File: config.mk
export PLATFORM = ihp-sg13g2
export DESIGN_NAME = rst_seq_ctrl
export DESIGN_NICKNAME = d
export VERILOG_FILES = /design/src/rtl/rst_seq_ctrl.sv
export SDC_FILE = /design/constraint.sdc
export NUM_CORES = 1
export LEC_CHECK = 0
export ABC_AREA = 0
export BUFFER_PORTS_ARGS = -buffer_cell sg13g2_buf_1
export CAP_MARGIN = 20
export CORE_AREA = 22 22 85 88
export CTS_CLUSTER_SIZE = 4
export DETAILED_ROUTE_END_ITERATION = 8
export DIE_AREA = 0 0 107 110
export PLACE_DENSITY = 0.71
export SYNTH_ARGS = -nofsm -noshare
export SYNTH_HDL_FRONTEND = slang
export SYNTH_SLANG_ARGS = --single-unit
File: constraint.sdc
create_clock -name i_clk -period 1.2 [get_ports i_clk]
set_input_delay 0.12 -clock i_clk [delete_from_list [all_inputs] [get_ports i_clk]]
set_output_delay 0.12 -clock i_clk [all_outputs]
set_load 0.05 [all_outputs]
File: src/rtl/rst_seq_ctrl.sv
// rst_seq_ctrl: reset sequencer placed in front of the design top.
// It takes one board-level async reset and a software soft-reset request.
// It drives NUM_STAGES reset outputs that assert together and release one
// at a time, stage 0 first. It also reports status and counts soft resets.
//
// Ports:
//   i_clk           clock
//   i_async_rst     asynchronous reset, active-high
//   i_soft_rst_req  soft-reset request (level); only sampled in RUN
//   o_sync_rst      staged resets, active-high, release synchronous to i_clk
//   o_busy          1 whenever the sequencer is not in RUN
//   o_all_released  1 in RUN, when every o_sync_rst bit is low
//   o_soft_rst_cnt  number of accepted soft resets, saturating
module rst_seq_ctrl #(
    parameter int NUM_STAGES       = 2,
    parameter int SYNC_FF_STAGES   = 2,
    parameter int RST_HOLD_CYCLES  = 2,
    parameter int STAGE_GAP_CYCLES = 4,
    parameter int SOFT_HOLD_CYCLES = 8,
    parameter int CNT_W            = 8
) (
    input  logic                  i_clk,
    input  logic                  i_async_rst,
    input  logic                  i_soft_rst_req,
    output logic [NUM_STAGES-1:0] o_sync_rst,
    output logic                  o_busy,
    output logic                  o_all_released,
    output logic [CNT_W-1:0]      o_soft_rst_cnt
);

    localparam int MAX_A = (RST_HOLD_CYCLES > STAGE_GAP_CYCLES) ?
                           RST_HOLD_CYCLES : STAGE_GAP_CYCLES;
    localparam int MAX_T = (MAX_A > SOFT_HOLD_CYCLES) ?
                           MAX_A : SOFT_HOLD_CYCLES;
    localparam int TW    = $clog2(MAX_T + 1);
    localparam int SW    = SYNC_FF_STAGES - 1;

    localparam logic [TW-1:0] HOLD_LAST = TW'(RST_HOLD_CYCLES - 1);
    localparam logic [TW-1:0] GAP_LAST  = TW'(STAGE_GAP_CYCLES - 1);
    localparam logic [TW-1:0] SOFT_LAST = TW'(SOFT_HOLD_CYCLES - 1);

    typedef enum logic [2:0] {
        S_SYNC,
        S_HOLD,
        S_RELEASE,
        S_RUN,
        S_SOFT_HOLD
    } state_t;

    // The release synchronizer is SYNC_FF_STAGES deep. The first
    // SYNC_FF_STAGES-1 flops form the chain below. The state register acts
    // as the final stage: it leaves SYNC on the same edge on which a
    // standalone chain output would go low.
    logic [SW-1:0]         r_sync;
    logic                  w_sync_rel;

    state_t                r_state;
    logic [TW-1:0]         r_tmr;
    logic [TW-1:0]         w_tmr_last;
    logic [NUM_STAGES-1:0] r_rst;
    logic [NUM_STAGES-1:0] w_rst_next;
    logic                  w_last_drop;
    logic                  r_busy;
    logic                  r_all;
    logic [CNT_W-1:0]      r_cnt;

    always_ff @(posedge i_clk or posedge i_async_rst) begin
        if (i_async_rst) begin
            r_sync <= '1;
        end else begin
            r_sync <= r_sync << 1;
        end
    end

    assign w_sync_rel = ~r_sync[SW-1];

    // Stages release in order from bit 0 upward. Shifting a zero in at
    // the LSB drops the next stage, and once the vector is all zero the
    // last stage has gone.
    assign w_rst_next  = r_rst << 1;
    assign w_last_drop = (w_rst_next == '0);

    always_comb begin
        w_tmr_last = GAP_LAST;
        case (r_state)
            S_HOLD:      w_tmr_last = HOLD_LAST;
            S_SOFT_HOLD: w_tmr_last = SOFT_LAST;
            default:     w_tmr_last = GAP_LAST;
        endcase
    end

    always_ff @(posedge i_clk or posedge i_async_rst) begin
        if (i_async_rst) begin
            r_state <= S_SYNC;
            r_tmr   <= '0;
            r_rst   <= '1;
            r_busy  <= 1'b1;
            r_all   <= 1'b0;
            r_cnt   <= '0;
        end else begin
            case (r_state)
                S_SYNC: begin
                    if (w_sync_rel) begin
                        r_state <= S_HOLD;
                        r_tmr   <= '0;
                    end
                end
                S_HOLD, S_RELEASE, S_SOFT_HOLD: begin
                    if (r_tmr == w_tmr_last) begin
                        r_rst <= w_rst_next;
                        r_tmr <= '0;
                        if (w_last_drop) begin
                            r_state <= S_RUN;
                            r_busy  <= 1'b0;
                            r_all   <= 1'b1;
                        end else begin
                            r_state <= S_RELEASE;
                        end
                    end else begin
                        r_tmr <= r_tmr + TW'(1);
                    end
                end
                S_RUN: begin
                    if (i_soft_rst_req) begin
                        r_rst   <= '1;
                        r_tmr   <= '0;
                        r_state <= S_SOFT_HOLD;
                        r_busy  <= 1'b1;
                        r_all   <= 1'b0;
                        if (r_cnt != '1) begin
                            r_cnt <= r_cnt + CNT_W'(1);
                        end
                    end
                end
                default: begin
                    r_state <= S_SYNC;
                end
            endcase
        end
    end

    assign o_sync_rst     = r_rst;
    assign o_busy         = r_busy;
    assign o_all_released = r_all;
    assign o_soft_rst_cnt = r_cnt;

endmodule

; ---- Yosys cells after proc, flatten, opt, wreduce, memory -nomap -nowiden
; Index checks and enable logic that the tools add are counted.
[totals]
reg_bits = 20
input_bits = 3
output_inout_bits = 12
elab_cells = 50
[classes]
add_sub_neg = 2
eq_ne = 10
muxes = 21
n_reduce_logical = 10
[ops]
columns = op, count
row1 = two-way mux 4 bit, 3
row2 = case mux 4 bit (3 select lines), 1
row3 = AND reduction 3 bit, 4
row4 = two-way mux 3 bit, 3
row5 = case mux 3 bit (3 select lines), 1
row6 = adder 8 x 1 -> 8 bit (second input constant), 1
row7 = inequality test 2 bit (second input constant), 4
row8 = inequality test 8 bit (second input constant), 1
row9 = two-way mux 1 bit, 7
row10 = equality test 3 x 2 -> 1 bit (second input constant), 2
row11 = case mux 3 bit (2 select lines), 1
row12 = adder 4 x 1 -> 4 bit (second input constant), 1
row13 = equality test 4 bit, 1
row14 = two-way mux 2 bit, 2
row15 = case mux 1 bit (2 select lines), 2
row16 = case mux 2 bit (2 select lines), 1
row17 = AND reduction 4 bit, 1
row18 = equality test 3 x 1 -> 1 bit (second input constant), 1
row19 = equality test 3 bit (second input constant), 1
row20 = zero test 3 bit, 1
row21 = nonzero test 3 bit, 1
row22 = OR reduction 3 bit, 1
row23 = zero test 2 bit, 1
row24 = nonzero test 2 bit, 1

; ---- Logic depth before layout (Yosys ltp)
; Gate-level depths: netlist of run 1.
[depth]
ltp_word = 5
ltp_mapped = 6
depth_no_buf = 5

; ---- Worst setup path before layout of run 1
; OpenSTA, ideal clock, no wires.
[synth_path]
kind = flip-flop to flip-flop
startpoint = register r_cnt[0], in the netlist o_soft_rst_cnt[0]
endpoint = register r_cnt[5], in the netlist o_soft_rst_cnt[5]
setup_ps = 130
arrival_time_ps = 913
t_required_ps = 1070
path_slack_ps = 158
path_stages_with_launch = 5
path_buffers = 0
synth_period_minus_slack_ps = 1042
path_cell_list = dfrbpq_1 nand3_1 nor3_2 nand3_1 xnor2_1
[synth_between]
elab_chain_cells = 2
[synth_rtl]
columns = item, line_no
row1 = start: declaration, 65  ; logic [CNT_W-1:0] r_cnt;
row2 = start signal: assignment, 131  ; r_cnt <= r_cnt + CNT_W'(1);
row3 = branches (longest 2 deep; another with adder 8 x 1 -> 8 bit), -
; Parallel ways; which one is timed is not known.
; A chain may end at the register's enable or synchronous reset.

; ---- Final worst setup path of run 1
[layout_path]
startpoint = register r_state[2]
endpoint = register r_tmr[3]
[layout_between]
elab_chain_cells = 5
[layout_rtl]
columns = item, line_no
row1 = start: declaration, 57  ; state_t r_state;
row2 = start signal: assignment, 94  ; r_state <= S_SYNC;
row3 = start signal: assignment, 104  ; r_state <= S_HOLD;
row4 = start signal: assignment, 113  ; r_state <= S_RUN;
row5 = equality test 3 bit or equality test 3 x 1 -> 1 bit (tied branches), "85, 101"
row6 = case mux 3 bit (2 select lines), 85  ; case (r_state)
row7 = equality test 4 bit, 109  ; if (r_tmr == w_tmr_last) begin
row8 = two-way mux 4 bit, 109
row9 = case mux 4 bit (3 select lines), 101  ; case (r_state)
row10 = end signal: assignment, 120  ; r_tmr <= r_tmr + TW'(1);
row11 = end: declaration, 58  ; logic [TW-1:0] r_tmr;
; Parallel ways exist; a longest one is shown, timed or not.

==> results of run 1 <==
-- kinds of logic after synthesis --
kind of cell	count (synthesis)	share of synthesized area (%)
flops	20	50.66
buf+inv	11	7.036
simple gates	49	22.80
other cells	1	0.3752
xor+xnor	7	5.253
mux	1	1.032
compound gates	24	12.85
-- cell usage in the layout (no fill, tap or decap), types with 5 or more instances in the layout --
cell,instances
nor2b_1,7
nand2_1,7
buf_2,9
nand3_1,7
xnor2_1,5
o21ai_1,10
inv_1,8
nor2_1,8
dfrbpq_1,18
buf_1,20
a21oi_1,6
-- registers in the layout (all words and copies together) (netlist names) --
name	flops
o_soft_rst_cnt	8
r_tmr	4
r_state	3
o_sync_rst	2
o_all_released	1
o_busy	1
r_sync	1
-- metrics by stage --
step,worst slack (ps),hold WS [ps]
global route,1.862,271.8
finish,100.5,272.9
floorplan,157.7,272.1
detailed placement,106.8,286.5
CTS,81.86,252.0
global placement,106.9,282.7
-- final timing paths --
kind | to | slack [ps] | cells after the start
setup reg to reg | r_tmr[3] | 100 | 5
min in group asynchronous | r_state[0] | 300 | 2
setup / recovery | r_tmr[3] | 100 | 5
hold reg to reg | o_sync_rst[1] | 310 | 2
max in group asynchronous | o_soft_rst_cnt[0] | 690 | 3
hold / removal | r_state[1] | 270 | 3
-- power breakdown --
group	internal, mW	switching [mW]	total [mW]
combinational	0.378	0.602	0.980
sequential	1.23	0.159	1.39
clock	0.0830	0.135	0.218
-- worst min-delay path, delay by kind of cell --
kind                   cells  cell delay [ps]
AND/OR/NAND/NOR            1               90
AO/OA/AOI/OAI              1              100
buffers and inverters      1              110
-- layout make-up --
| cell class | count | area [um2] | area share (%) |
|---|---|---|---|
| Sequential cell | 20 | 983.4 | 47.38 |
| Multi-Input combinational cell | 81 | 814.7 | 39.25 |
| Timing Repair Buffer | 24 | 181.4 | 8.741 |
| Clock buffer | 5 | 45.36 | 2.185 |
| Inverter | 8 | 43.55 | 2.098 |
| Tie cell | 1 | 7.258 | 0.3497 |
-- layer usage --
metal	vias up	global-route usage [%]
Metal4	0	0
Metal3	34	5.828
Metal5	-	0
Metal1	451	-
Metal2	379	10.91
-- timing repair --
| item | 4_1_cts | 5_1_grt |
|---|---|---|
| setup endpoints to repair | 0 | 6 |
| gates resized for setup | 0 | 3 |
| hold buffers | 0 | 0 |
| setup buffers | 0 | 4 |
==> flow_summary.yaml, run 1 <==
run_status:
  status: "complete, no violations"
clock_tree:
  clkLatencyLatePin_ps: 190
  htreeDepth: 2
  cts_root_buffer: "buf_2"
  cts.clk_slew.worst_paths_ps: 60
  cts_inserted_buffers: 5
  cts.path.max_buffers: 2
  cts_tree: "done"
  cts_sinks: 20
drt:
  route.top_layer_used: "Metal4"
  vias: 864
  drt-metal2-wl_um: 1675
  routed_via_density: 6.216
  route.metal4.wl_um: 165
  wire_per_inst_um: 22.45
  wl_um: 3121
  postRouteAntennaNets: 0
  drtPass1Iterations: 4
  wl_metal3_um: 1279
  drt_iter0_markers: 66
  drc: 0
sta:
  setup_viol: 0
  min_period_over_period_pct: 91.62
  timing.fmax_ghz: 0.9095
  rsz0062_at_grt: "false"
  worst_slew_pin_slew_ps: 227.7
  timing.final.max_slew_violations: 0
  drv_fanout: 0
  period_minus_slack_ps: 1099
  finalHoldViolations: 0
  clock_skew_ps: 8.835
  fin_tns_setup_ps: 0
  slew_headroom_pct: 90.92
power_and_ir_drop:
  peakVddDrop_mv: 8.994
  power_density_mw_per_mm2: 1246
  power_mw: 2.585
  p_leak_nw: 132.5
place:
  post-dp-hpwl_um: 2405
  numPortBuffers: 14
  place_area_mm2: 0.001992
  gp_congestion: 0.4660
  post-place-cells: 130
critical_path:
  critPathTopFamily: "flip-flops"
  start_kind: "register"
  cp.arrival_ps: 1170
  crit_start: "r_state[2]"
  crit_buf_inv: 1
  crit_chain: "buf_2, a221oi_1, nand4_1, xor2_1, nor2_1"
  cpMaxStageDelayCell: "dfrbpq_1"
  crit_fanout: 8
  crit_type: "register to register"
  worst_ep_required_time_ps: 1270
  r2r-start: "r_state[2]"
  max_stage_delay_ps: 250
  endpoint_kind: "register"
cells_and_area:
  layout-drive-gt1-share_pct: 12.23
  postLayoutCoreUtil_pct: 51.37
  fin_cells: 139
  diodes: 0
  area_delta_synth_final_pct: 7.317
  num-fill-cells: 228
  fin_nets: 144
  final_cell_area_mm2: 0.002076
global_routing:
  first_global_vias: 813
  grtUsageTotal_pct: 4.043
  grt_max_degree: 9
  grt_pass1_wl_um: 5083
  antenna_found_initial: 0
  grt_overflow: 0
logic_synthesis:
  netlist_instances: 113
  synth_fp_nets: 116
  yosysTopAreaCell: "dfrbpq_1"
  synth_area_mm2: 0.001934
  synth_commonest_cells: "20 x dfrbpq_1, 10 x o21ai_1, 8 x inv_1, 8 x nand2_1, 8 x nor2_1"
  synthFlopType: "dfrbpq_1"
  yosysMostFrequentCell: "dfrbpq_1"
  netlist.area_leader.share_pct: 50.66
  yosysSeqAreaShare_pct: 50.66
  syn_avg_cell_area_um2: 17.12
  ys_ff_latch: 20
  synth.distinct_cells: 25
  ys_top_cells_by_area: "dfrbpq_1 51%, o21ai_1 4.7%, xnor2_1 3.8%, nand3_1 3.3%, nor2b_1 3.3%"
  yosysWarnings: 1
die:
  rows: 17
  die_area_mm2: 0.01177
  die_w_um: 107
  core-area_mm2: 0.004041
  start_util_pct: 47.87
  dieHeight_um: 110
  ios: 15
  taps: 0
flow_run:
  maxCapViolations: 0
hold_path:
  worstHoldStart: "i_soft_rst_req"
  hold_path_class: "input pin to register"
(Power assumes the default switching activity.)
==> inputs of run 2 (changes only) <==
--- a/config.mk
+++ b/config.mk
@@ -12,7 +12,7 @@
 export CTS_CLUSTER_SIZE = 4
 export DETAILED_ROUTE_END_ITERATION = 8
 export DIE_AREA = 0 0 107 110
-export PLACE_DENSITY = 0.71
+export PLACE_DENSITY = 0.73
 export SYNTH_ARGS = -nofsm -noshare
 export SYNTH_HDL_FRONTEND = slang
 export SYNTH_SLANG_ARGS = --single-unit
==> constraint.sdc (replaced) <==
create_clock -name i_clk -period 0.9 [get_ports i_clk]
set_input_delay 0.09 -clock i_clk [delete_from_list [all_inputs] [get_ports i_clk]]
set_output_delay 0.09 -clock i_clk [all_outputs]
set_load 0.05 [all_outputs]
==> run 2 against run 1 <==
Sequential cell count stayed put; sequential share of layout area is 7.2 points lower; worst setup slack worse by 220 ps; cell count is 32% higher; sequential power is 31% higher; routed wire length is 23% higher; die area stayed put; the flow now finishes with violations (negative setup slack); first-iteration DRC count is 44% higher; global-route usage is 0.78 points higher; combinational power is 92% higher.
==> flow_summary.yaml, run 2 (synthesized netlist as in run 1, its figures left out) <==
run_status:
  status: "finished with violations"
  violations: "negative setup slack"
critical_path:
  start_kind: "register"
  cp.arrival_ps: 1120
  crit_fanout: 5
  worst_ep_required_time_ps: 1000
  crit_type: "register to register"
  endpoint_kind: "register"
global_routing:
  antenna_found_initial: 0
  metal2_usage_pct: 14.22
  first_global_vias: 982
  metal4_usage_pct: 0.1634
  grt_use_metal3_pct: 5.892
  grt_overflow: 0
  grt_pass1_wl_um: 5925
  busiest_layer: "Metal2"
  grt_max_degree: 8
  grtUsageTotal_pct: 4.825
cells_and_area:
  area_delta_synth_final_pct: 28.05
  layout-drive-gt1-share_pct: 22.40
  diodes: 0
  largest_reg_flops: 8
  num-fill-cells: 214
  final_cell_area_mm2: 0.002477
  multi_input_area_um2: 849.1
  final_common_cell: "buf_1"
  fin_cells: 183
  seq_area_um2: 996.1
  fin_nets: 185
  mostFrequentLayoutCells: "56 x buf_1, 15 x buf_2, 11 x dfrbpq_1"
place:
  gp_congestion: 0.4531
  post-place-cells: 157
  pre_cts_ws_ps: -143.9
  numPortBuffers: 14
  place_area_mm2: 0.002208
  post-dp-hpwl_um: 2691
die:
  core-area_mm2: 0.004041
  die_area_mm2: 0.01177
  ios: 15
  taps: 0
  start_util_pct: 47.87
  die_w_um: 107
  rows: 17
  dieHeight_um: 110
sta:
  clock_skew_ps: 3.020
  fin_tns_setup_ps: -1287
  finalHoldViolations: 0
  period_minus_slack_ps: 1022
  setup_viol: 17
  timing.fmax_ghz: 0.9785
  rsz0062_at_grt: "true"
  timing.final.max_slew_violations: 0
  min_period_over_period_pct: 113.6
  drv_fanout: 0
  hold_slack_ps: 159.7
  fin_ws_ps: -122.0
  slew_headroom_pct: 91.06
  worst_slew_pin_slew_ps: 224.3
power_and_ir_drop:
  p_leak_nw: 112.2
  power_density_mw_per_mm2: 1632
  peakVddDrop_mv: 9.104
clock_tree:
  cts.clk_slew.worst_paths_ps: 60
  htreeDepth: 2
  cts_tree: "done"
  cts_inserted_buffers: 5
  cts_root_buffer: "buf_2"
  clkLatencyLatePin_ps: 210
  cts.path.max_buffers: 2
  cts_sinks: 20
drt:
  drt-metal2-wl_um: 2256
  wl_um: 3834
  postRouteAntennaNets: 0
  route.metal4.wl_um: 180
  drt_iter0_markers: 95
  drc: 0
  drtPass1Iterations: 4
  wl_metal3_um: 1387
  routed_via_density: 5.732
  wire_per_inst_um: 20.95
  vias: 1049
flow_run:
  maxCapViolations: 0
hold_path:
  hold_path_class: "input pin to asynchronous set/reset pin"
run 2: changes by cell type in the layout (fill, tap and decap cells not counted), moves of 3 or more:
| cell | change |
|---|---|
| buf_1 | +36 |
| dfrbpq_1 | -7 |
| dfrbpq_2 | +7 |
| buf_2 | +6 |
| nor2_1 | -4 |
| nor2_2 | +4 |
| nor2b_1 | -3 |
| nor2b_2 | +3 |
run 2: power by group:
part,internal [mW],switching (mW),total [mW]
Sequential,1.66,0.164,1.82
Clock,0.148,0.200,0.347
Combinational,0.839,1.04,1.88
Total,2.64,1.40,4.04
run 2: stage by stage:
stage	utilization, %	total power [mW]
after detailed placement	54.65	3.387
after global placement	54.65	3.335
after global routing	61.29	4.275
final	61.29	4.042
after floorplan	-	2.964
after CTS	59.72	3.910
run 2: repair_timing:
item                                    4_1_cts  5_1_grt
setup buffers                                14        4
endpoints found under the setup margin       17       16
pin swaps                                    11       11
hold buffers                                  0        0
gates resized for setup                      12        9
run 2: metal layers:
| layer | vias up | part of all wire [%] |
|---|---|---|
| Metal1 | 533 | - |
| Metal3 | 40 | 36 |
| Metal5 | - | 0.26 |
| Metal2 | 472 | 59 |
| Metal4 | 4 | 4.7 |
run 2: path summary, 6_finish.rpt:
check,start,end,slack [ps],cells after the start
min in group i_clk,i_soft_rst_req,r_state[0],260,5
setup / recovery,r_state[1],r_state[0],-120,6
hold reg to reg,o_soft_rst_cnt[5],o_soft_rst_cnt[5],300,1
max in group asynchronous,i_async_rst,r_tmr[0],480,3
setup reg to reg,r_state[1],r_state[0],-120,6
hold / removal,i_async_rst,o_soft_rst_cnt[6],160,2
run 2: critical path, cell delays in order, from the launching register on:
cell and delay (ps):
dfrbpq_2 230, buf_1 90, buf_2 90, a221oi_1 170, a22oi_1 130, buf_1 100, a21o_1 100
run 2: cell type report:
cell class              count  share of cell area (%)
clock buffers               8                   2.711
inverters                   8                   1.758
multi-input cells          81                   34.29
flip-flops and latches     20                   40.22
tie cells                   1                  0.2930
repair buffers             65                   20.73
==> inputs of run 3 (changes only) <==
--- a/config.mk
+++ b/config.mk
@@ -6,7 +6,7 @@
 export NUM_CORES = 1
 export LEC_CHECK = 0
 export ABC_AREA = 0
-export BUFFER_PORTS_ARGS = -buffer_cell sg13g2_buf_1
+export BUFFER_PORTS_ARGS = -buffer_cell sg13g2_buf_2
 export CAP_MARGIN = 20
 export CORE_AREA = 22 22 85 88
 export CTS_CLUSTER_SIZE = 4
==> run 3 against run 2 <==
The run still ends with negative setup slack unresolved; sequential power is essentially flat; utilization shrank 0.63 points; register-to-register slack is essentially flat; combinational power shrank 5%; global-route usage shrank 0.29 points; worst setup slack gained 2.0 ps; fmax grew 0.20%; design area shrank 1.0%; critical endpoint is now o_soft_rst_cnt[5].
==> flow_summary.yaml, run 3 (synthesized netlist as in run 1, its figures left out) <==
sta:
  finalHoldViolations: 0
  slew_headroom_pct: 93.03
  timing.final.max_slew_violations: 0
  fin_tns_setup_ps: -1267
  fin_ws_ps: -120.0
  drv_fanout: 0
  worst_slew_pin_slew_ps: 174.8
  min_period_over_period_pct: 113.3
  rsz0062_at_grt: "true"
  setup_viol: 18
  hold_slack_ps: 181.6
  period_minus_slack_ps: 1020
  clock_skew_ps: 7.667
  timing.fmax_ghz: 0.9804
cells_and_area:
  fin_cells: 176
  area_delta_synth_final_pct: 26.74
  layout-drive-gt1-share_pct: 30.68
  final_cell_area_mm2: 0.002451
  postLayoutCoreUtil_pct: 60.66
  final_common_cell: "buf_1"
  mostFrequentLayoutCells: "37 x buf_1, 27 x buf_2, 11 x dfrbpq_1"
  fin_nets: 178
  diodes: 0
  largest_reg_flops: 8
place:
  post-place-cells: 154
  gp_congestion: 0.4531
  numPortBuffers: 14
  place_area_mm2: 0.002215
  post-dp-hpwl_um: 2524
critical_path:
  endpoint_kind: "register"
  r2r_end: "o_soft_rst_cnt[5]"
  r2r-start: "r_state[0]"
  rr_worst_depth: 6
  crit_type: "register to register"
  crit_start: "r_state[0]"
  start_kind: "register"
  crit_chain: "buf_1, and2_2, nand2b_2, nor3_2, nand3_1, xnor2_1"
  crit_fanout: 7
  worst_ep_required_time_ps: 970
  crit_end: "o_soft_rst_cnt[5]"
  cpMaxStageDelayCell: "dfrbpq_2"
  cp.arrival_ps: 1090
  r2r_setup_slack_ps: -120
  max_stage_delay_ps: 230
global_routing:
  first_global_vias: 957
  grtUsageTotal_pct: 4.538
  grt_overflow: 0
  antenna_found_initial: 0
  grt_pass1_wl_um: 5781
  grt_max_degree: 9
clock_tree:
  cts_root_buffer: "buf_2"
  htreeDepth: 2
  cts.path.max_buffers: 2
  cts_tree: "done"
  cts_sinks: 20
  clkLatencyLatePin_ps: 190
  cts_inserted_buffers: 5
  cts.clk_slew.worst_paths_ps: 60
die:
  rows: 17
  ios: 15
  taps: 0
  die_w_um: 107
  start_util_pct: 47.87
  core-area_mm2: 0.004041
  die_area_mm2: 0.01177
  dieHeight_um: 110
power_and_ir_drop:
  power_density_mw_per_mm2: 1613
  peakVddDrop_mv: 11.47
  p_leak_nw: 112.3
drt:
  postRouteAntennaNets: 0
  drt_iter0_markers: 78
  wire_per_inst_um: 20.59
  wl_um: 3624
  drtPass1Iterations: 4
  drc: 0
  vias: 987
  routed_via_density: 5.608
flow_run:
  maxCapViolations: 0
run_status:
  status: "finished with violations"
  violations: "negative setup slack"
hold_path:
  hold_path_class: "input pin to register"
## run 3: stage by stage
stage / setup slack, ps / total power [mW]
finish: -120.0 / 3.954
global route: -216.7 / 4.180
CTS: -77.59 / 3.828
detailed placement: -105.9 / 3.395
global placement: -66.35 / 3.366
floorplan: -51.69 / 2.964
## run 3: per-layer routing
layer,track usage [%],wire (um)
Metal4,0,87
Metal5,0,8
Metal2,13.11,2240
Metal3,5.860,1288
## run 3: timing repair
action | in CTS | in global routing
gates cloned | 0 | 0
hold buffers | 0 | 0
setup buffers | 8 | 6
gates resized for setup | 8 | 11
endpoints found under the setup margin | 18 | 18
pin swaps | 15 | 10
## run 3: cell type report
cell class	instances	area [um2]
repair buffers	58	484.4
flip-flops and latches	20	996.1
fillers	220	1589
inverters	8	43.55
clock buffers	8	67.13
multi-input cells	81	852.8
tie cells	1	7.258
## run 3: worst min path at each step
stage,to,startpoint,cells after the start
global route,r_state[1],i_soft_rst_req,3
detailed placement,o_sync_rst[1],o_sync_rst[1],2
global placement,o_soft_rst_cnt[5],o_soft_rst_cnt[5],1
finish,r_state[1],i_soft_rst_req,3
CTS,r_state[1],i_soft_rst_req,3
floorplan,r_state[1],i_soft_rst_req,2
## run 3: power breakdown
group / switching (mW) / total [mW] / internal, mW
Sequential: 0.166 / 1.82 / 1.65
Combinational: 0.988 / 1.79 / 0.805
Clock: 0.193 / 0.340 / 0.148
Total: 1.35 / 3.95 / 2.61
## run 3: worst max-delay path, delay by kind of cell, from the launching register on
kind | cells | cell delay (ps)
xor gates and xnor gates | 1 | 110
buffers and inverters | 1 | 90
DFF | 1 | 230
and+or+nand+nor | 4 | 470
